===== src/rtl/mau_pkg.sv =====
// Shared types and constants for the memory access unit.
package mau_pkg;

   // Unit FSM states
   typedef enum logic [2:0] {
      StIdle,
      StRdIssue,
      StRdWait,
      StWrIssue,
      StWrWait,
      StResp
   } mau_state_e;

   // RISC-V load/store funct3 encodings
   localparam logic [2:0] F3_B  = 3'b000;
   localparam logic [2:0] F3_H  = 3'b001;
   localparam logic [2:0] F3_W  = 3'b010;
   localparam logic [2:0] F3_BU = 3'b100;
   localparam logic [2:0] F3_HU = 3'b101;

   // RAM access size encodings
   localparam logic [1:0] OPLEN_BYTE = 2'd0;
   localparam logic [1:0] OPLEN_HALF = 2'd1;
   localparam logic [1:0] OPLEN_WORD = 2'd2;

   localparam logic [31:0] MMIO_ADDR_DEFAULT = 32'hFFFF_FFFF;

   // Reserved encodings, plus unsigned variants that make no sense for stores
   function automatic logic f3_illegal(input logic [2:0] f3, input logic we);
      logic ill;
      case (f3)
         3'b011, 3'b110, 3'b111: ill = 1'b1;
         default:                ill = we & f3[2];
      endcase
      return ill;
   endfunction

endpackage


===== src/rtl/mau_lane_align.sv =====
// Byte/half lane handling: load extract with sign/zero extension and store merge.
module mau_lane_align
   import mau_pkg::*;
(
   input  logic [31:0] ld_word,
   input  logic [1:0]  ld_off,
   input  logic [2:0]  ld_funct3,
   output logic [31:0] ld_data,
   input  logic [31:0] st_old,
   input  logic [31:0] st_wdata,
   input  logic [1:0]  st_off,
   input  logic [1:0]  st_oplen,
   output logic [31:0] st_new
);

   logic [7:0]  ld_byte;
   logic [15:0] ld_half;

   // Select the addressed lane and extend it to a full word
   always_comb begin
      ld_byte = ld_word[{ld_off, 3'b000} +: 8];
      ld_half = ld_off[1] ? ld_word[31:16] : ld_word[15:0];
      case (ld_funct3)
         F3_B:    ld_data = {{24{ld_byte[7]}}, ld_byte};
         F3_BU:   ld_data = {24'h0, ld_byte};
         F3_H:    ld_data = {{16{ld_half[15]}}, ld_half};
         F3_HU:   ld_data = {16'h0, ld_half};
         default: ld_data = ld_word;
      endcase
   end

   // Overlay the low byte/half of the store data onto the old word
   always_comb begin
      st_new = st_old;
      case (st_oplen)
         OPLEN_BYTE: st_new[{st_off, 3'b000} +: 8] = st_wdata[7:0];
         OPLEN_HALF: begin
            if (st_off[1]) st_new[31:16] = st_wdata[15:0];
            else           st_new[15:0]  = st_wdata[15:0];
         end
         default:    st_new = st_wdata;
      endcase
   end

endmodule


===== src/rtl/mem_access_unit.sv =====
// Load/store unit between the execute stage and the internal RAM.
// Word-granular RAM accesses; sub-word stores use read-modify-write.
// Optional MAU_TIMEOUT_EN adds a per-access watchdog on the wait states.
module mem_access_unit
   import mau_pkg::*;
#(
`ifdef MAU_TIMEOUT_EN
   parameter int unsigned  TIMEOUT_CYCLES = 64,
`endif
   parameter logic [31:0]  MMIO_ADDR      = MMIO_ADDR_DEFAULT
) (
   input  logic        clk,
   input  logic        rst,
   input  logic        req_valid,
   output logic        req_ready,
   input  logic        req_we,
   input  logic [2:0]  req_funct3,
   input  logic [31:0] req_addr,
   input  logic [31:0] req_wdata,
   output logic        resp_valid,
   output logic [31:0] resp_rdata,
   output logic        resp_err,
   output logic        mem_enable,
   output logic [31:0] mem_addr,
   output logic [1:0]  mem_oplen,
   output logic        mem_we,
   output logic [31:0] mem_data,
   input  logic [31:0] mem_result,
   input  logic        mem_valid
);

   mau_state_e  state_q;
   logic        we_q;
   logic        mmio_q;
   logic        err_q;
   logic [2:0]  f3_q;
   logic [1:0]  oplen_q;
   logic [1:0]  off_q;
   logic [31:0] addr_q;
   logic [31:0] wdata_q;
   logic [31:0] rdata_q;
`ifdef MAU_TIMEOUT_EN
   logic [31:0] wait_cnt_q;
`endif

   logic        dec_mmio;
   logic        dec_illegal;
   logic        dec_misaligned;
   logic        dec_rmw;
   logic [1:0]  dec_oplen;
   logic [31:0] dec_mem_addr;
   logic [31:0] lane_rdata;
   logic [31:0] merged_word;

   // Decode the incoming request for the accept cycle
   always_comb begin
      dec_mmio       = (req_addr == MMIO_ADDR);
      dec_oplen      = req_funct3[1:0];
      dec_illegal    = f3_illegal(req_funct3, req_we);
      dec_misaligned = !dec_mmio &&
                       (((dec_oplen == OPLEN_HALF) && req_addr[0]) ||
                        ((dec_oplen == OPLEN_WORD) && (req_addr[1:0] != 2'b00)));
      dec_rmw        = req_we && !dec_mmio && (dec_oplen != OPLEN_WORD);
      dec_mem_addr   = dec_mmio ? req_addr : {req_addr[31:2], 2'b00};
   end

   mau_lane_align u_lane_align (
      .ld_word   (mem_result),
      .ld_off    (off_q),
      .ld_funct3 (f3_q),
      .ld_data   (lane_rdata),
      .st_old    (mem_result),
      .st_wdata  (wdata_q),
      .st_off    (off_q),
      .st_oplen  (oplen_q),
      .st_new    (merged_word)
   );

   // Transaction FSM with registered request/response and RAM strobes
   always_ff @(posedge clk or posedge rst) begin
      if (rst) begin
         state_q    <= StIdle;
         req_ready  <= 1'b1;
         resp_valid <= 1'b0;
         resp_rdata <= '0;
         resp_err   <= 1'b0;
         mem_enable <= 1'b0;
         mem_addr   <= '0;
         mem_oplen  <= '0;
         mem_we     <= 1'b0;
         mem_data   <= '0;
         we_q       <= 1'b0;
         mmio_q     <= 1'b0;
         err_q      <= 1'b0;
         f3_q       <= '0;
         oplen_q    <= '0;
         off_q      <= '0;
         addr_q     <= '0;
         wdata_q    <= '0;
         rdata_q    <= '0;
`ifdef MAU_TIMEOUT_EN
         wait_cnt_q <= '0;
`endif
      end else begin
         // Strobes and response are single-cycle pulses
         resp_valid <= 1'b0;
         resp_rdata <= '0;
         resp_err   <= 1'b0;
         mem_enable <= 1'b0;
         mem_addr   <= '0;
         mem_oplen  <= '0;
         mem_we     <= 1'b0;
         mem_data   <= '0;
         case (state_q)
            StIdle: begin
               if (req_valid && req_ready) begin
                  req_ready <= 1'b0;
                  we_q      <= req_we;
                  f3_q      <= req_funct3;
                  oplen_q   <= dec_oplen;
                  off_q     <= req_addr[1:0];
                  addr_q    <= dec_mem_addr;
                  wdata_q   <= req_wdata;
                  mmio_q    <= dec_mmio;
                  rdata_q   <= '0;
                  err_q     <= 1'b0;
                  if (dec_illegal || dec_misaligned) begin
                     err_q   <= 1'b1;
                     state_q <= StResp;
                  end else begin
                     mem_enable <= 1'b1;
                     mem_addr   <= dec_mem_addr;
                     mem_oplen  <= dec_oplen;
`ifdef MAU_TIMEOUT_EN
                     wait_cnt_q <= '0;
`endif
                     if (!req_we || dec_rmw) begin
                        state_q <= StRdIssue;
                     end else begin
                        mem_we   <= 1'b1;
                        mem_data <= req_wdata;
                        state_q  <= StWrIssue;
                     end
                  end
               end
            end
            StRdIssue: state_q <= StRdWait;
            StRdWait: begin
               if (mem_valid) begin
                  if (we_q) begin
                     // Second half of read-modify-write
                     wdata_q    <= merged_word;
                     mem_enable <= 1'b1;
                     mem_we     <= 1'b1;
                     mem_addr   <= addr_q;
                     mem_oplen  <= oplen_q;
                     mem_data   <= merged_word;
`ifdef MAU_TIMEOUT_EN
                     wait_cnt_q <= '0;
`endif
                     state_q    <= StWrIssue;
                  end else begin
                     rdata_q <= mmio_q ? mem_result : lane_rdata;
                     state_q <= StResp;
                  end
               end
`ifdef MAU_TIMEOUT_EN
               else if (wait_cnt_q == TIMEOUT_CYCLES - 1) begin
                  err_q   <= 1'b1;
                  rdata_q <= '0;
                  state_q <= StResp;
               end else begin
                  wait_cnt_q <= wait_cnt_q + 32'd1;
               end
`endif
            end
            StWrIssue: state_q <= StWrWait;
            StWrWait: begin
               if (mem_valid) begin
                  state_q <= StResp;
               end
`ifdef MAU_TIMEOUT_EN
               else if (wait_cnt_q == TIMEOUT_CYCLES - 1) begin
                  err_q   <= 1'b1;
                  state_q <= StResp;
               end else begin
                  wait_cnt_q <= wait_cnt_q + 32'd1;
               end
`endif
            end
            StResp: begin
               resp_valid <= 1'b1;
               resp_err   <= err_q;
               resp_rdata <= err_q ? 32'h0 : rdata_q;
               req_ready  <= 1'b1;
               state_q    <= StIdle;
            end
            default: state_q <= StIdle;
         endcase
      end
   end

endmodule


===== config.mk =====
export PLATFORM = ihp-sg13g2
export DESIGN_NAME = mem_access_unit
export DESIGN_NICKNAME = d
export VERILOG_FILES = /design/src/rtl/mau_pkg.sv /design/src/rtl/mau_lane_align.sv /design/src/rtl/mem_access_unit.sv
export SDC_FILE = /design/constraint.sdc
export NUM_CORES = 1
export LEC_CHECK = 0
export BUFFER_PORTS_ARGS = -buffer_cell sg13g2_buf_2
export CORE_MARGIN = 25
export CORE_UTILIZATION = 58
export CTS_CLUSTER_SIZE = 7
export DETAILED_ROUTE_END_ITERATION = 6
export GPL_TIMING_DRIVEN = 0
export HOLD_SLACK_MARGIN = 0.06
export PLACE_DENSITY_LB_ADDON = 0.15
export RECOVER_POWER = 100
export SYNTH_ARGS = -nofsm -noshare
export SYNTH_HDL_FRONTEND = slang
export SYNTH_SLANG_ARGS = --single-unit

===== constraint.sdc =====
create_clock -name clk -period 12.5 [get_ports clk]
set_input_delay 0.625 -clock clk [delete_from_list [all_inputs] [get_ports clk]]
set_output_delay 0.625 -clock clk [all_outputs]
set_load 0.01 [all_outputs]

==> impl_metrics.csv <==
group,metric,value,unit
setup_path,crit_start,"req_addr[16]",
placement,dp_slack,10.34,ns
timing,setup-tns-final,0,ns
placement,dp.cells,1256,
timing,fin_skew,0.01314,ns
flow_run,max_cap_viol_count,0,
drt,wl_per_cell,33.75,µm
placement,io_buffers,206,
setup_path,required,12.67,ns
power_and_ir_drop,seq_power_share,51.9,%
placement,globalplace.congestion,0.5556,
clock_network,clk_pin_slew_worst_paths,0.02,ns
setup_path,critPathKind,"input port to register",
floorplan,die_h,223.8,µm
finish,drive_above_1_share,12.17,%
timing,setup-violations-final,0,
timing,maxSlewHeadroom,84.31,%
floorplan,coreArea,29470,µm²
synth,ys_seq_area_share,58.15,%
power_and_ir_drop,netSwitchingFraction,24.11,%
floorplan,die_x,223.8,µm
power_and_ir_drop,clock_power_share,27.1,%
floorplan,rows,45,
power_and_ir_drop,p_switching,559.8,µW
clock_network,cts_buffer_depth,3,
placement,place_hpwl,34830,µm
power_and_ir_drop,power_density,108.8,nW/µm²
finish,finish.utilization,72.38,%
power_and_ir_drop,combinationalPowerShare,21.1,%
global_route,overflow,0,
status,status,"finished, final reports clean",
finish,layout.nets,1401,
power_and_ir_drop,intPower,1.762,mW
timing,worst_pin_slew,0.3934,ns
synth,syn-mean-instance-area,18.27,µm²
timing,finalCritPeriodShare,16.91,%
drt,first_pass_iters,5,
clock_network,clock_sinks,208,
finish,insertedDiodeCount,0,
timing,layout_setup_ws,10.39,ns
hold_path,holdCritStartpoint,"rdata_q[4]",
floorplan,dieArea,50100,µm²
finish,final_common_cell,"buf_1",
clock_network,cts_tree,"done",
synth,synth_cell_types,32,
drt,drc,0,
clock_network,h-tree-depth,3,
setup_path,timing.rr.start,"state_q[2]",
finish,final_cells,1298,
timing,fmax,0.4731,GHz
clock_network,cts_made_buffers,39,
drt,ant_nets,0,
synth,syn_inst,959,
drt,vias,8483,
power_and_ir_drop,ir_drop,1.485,mV
finish,area_delta_synth_final,21.74,%
setup_path,crit_fanout,8,
timing,finalHoldViolations,0,
clock_network,cts-resized-gates,0,
finish,most-common-layout-cells,"buf_1 (259), dfrbpq_1 (208), buf_2 (108), o21ai_1 (106), nand2_1 (85)",
drt,routed_wl,43800,µm
clock_network,root_buffer,"buf_8",
global_route,grt_usage,11.35,%
synth,ys_warn_count,1,
floorplan,num_tap_cells,0,
timing,slew_viol_final,0,
global_route,grt_pass1_wl,65350,µm
drt,initialDrtViolationCount,625,
synth,netlist_area,17520,µm²
setup_path,rrSetupSlack,10.48,ns
power_and_ir_drop,total_power,2.322,mW
clock_network,cts_setup_buffers,0,
setup_path,startpoint_type,"input port",
global_route,grt_pass1_vias,8676,
hold_path,hold_class,"register to register",
global_route,antenna_found_initial,0,
floorplan,ios,207,
setup_path,cp-end-kind,"register",
synth,syn_nets,1063,
global_route,grt_max_degree,9,
timing,drv_fanout,0,
timing,fin_crit,2.114,ns
power_and_ir_drop,p_leak,639.6,nW
clock_network,cts_hold_buffers,0,
clock_network,clk_latency,0.29,ns
drt,viasPerCell,6.535,
floorplan,start_util,59.45,%
setup_path,cp.arrival,2.28,ns
timing,rsz0062_at_grt,"false",
synth,yosys_register_bits,208,
area by class of cell:
type	count	area, µm²
clock inverters	1	7.258
plain buffers	74	577.0
clock buffers	41	1664
flip-flops and latches	208	10190
fillers	1400	8141
repair buffers	297	2341
inverters	63	342.9
multi-input cells	614	6213
per-stage QoR:
stage                     hold slack [ns]  instance area (µm²)
after floorplan                    0.2541                17520
after global placement             0.2653                19390
after detailed placement           0.2636                20050
after CTS                          0.2701                21720
after global routing               0.2787                21330
final                              0.2692                21330
worst max-delay path, cell delays in order:
cell and delay [ns]:
buf_1 0.08, nand4_1 0.18, nor4_1 0.36, a21oi_1 0.20, nor2_1 0.09, buf_1 0.20, buf_1 0.17, buf_1 0.22
a21o_1 0.16
power by group through the flow:
stage / logic, mW / clock network, mW / registers [mW]
5_1_grt: 0.533 / 0.655 / 1.21
3_3_place_gp: 0.446 / 0 / 1.22
2_1_floorplan: 0.333 / 0 / 1.20
6_report: 0.489 / 0.629 / 1.20
3_5_place_dp: 0.487 / 0 / 1.21
4_1_cts: 0.491 / 0.629 / 1.20
logic make-up after synthesis:
group | synth area share [%]
AO/OA/AOI/OAI | 16.31
buffers and inverters | 6.161
flip-flops | 58.15
multiplexers | 4.463
AND/OR/NAND/NOR | 14.91
per-layer routing:
layer	track usage (%)	vias up	wire length (µm)
Metal1	-	4159	-
Metal2	27.03	3926	21100
Metal3	18.79	380	20260
Metal4	0.4636	18	2324
Metal5	0	-	114
cell usage after synthesis (all sizes together):
library cell    n  share of area (%)
dfrbpq        208                 58
o21ai         106                5.5
nand2          86                3.6
buf            74                4.2
inv            63                2.0
a21o           54                3.9
nor2           50                2.1
a21oi          46                2.4
nand3          43                2.2
mux2           41                4.2
a22oi          40                2.5
and2           36                1.9
nand2b         36                1.9
a221oi         24                2.0
nor3           16               0.91
nand4           9               0.56
and3            7               0.51
or2             7               0.36
nor2b           6               0.33
nand3b          3               0.22
nor4            3               0.31
mux4            1               0.22
flip-flops by register name, summed over array words and instances (netlist names):
signal	count
resp_rdata	32
resp_err	1
err_q	1
wdata_q	32
mem_we	1
mem_data	32
f3_q	3
mem_enable	1
mem_addr	32
off_q	2
state_q	3
mem_oplen	2
we_q	1
addr_q	31
resp_valid	1
req_ready	1
rdata_q	32
worst paths after layout:
kind | cells after the start | end
max | 9 | mem_data[14]
min | 1 | resp_rdata[4]
max reg2reg | 10 | rdata_q[23]
min reg2reg | 1 | resp_rdata[4]
max in group asynchronous | 6 | addr_q[16]
min in group asynchronous | 4 | mem_data[9]
Power figures use the tool's default switching activity.
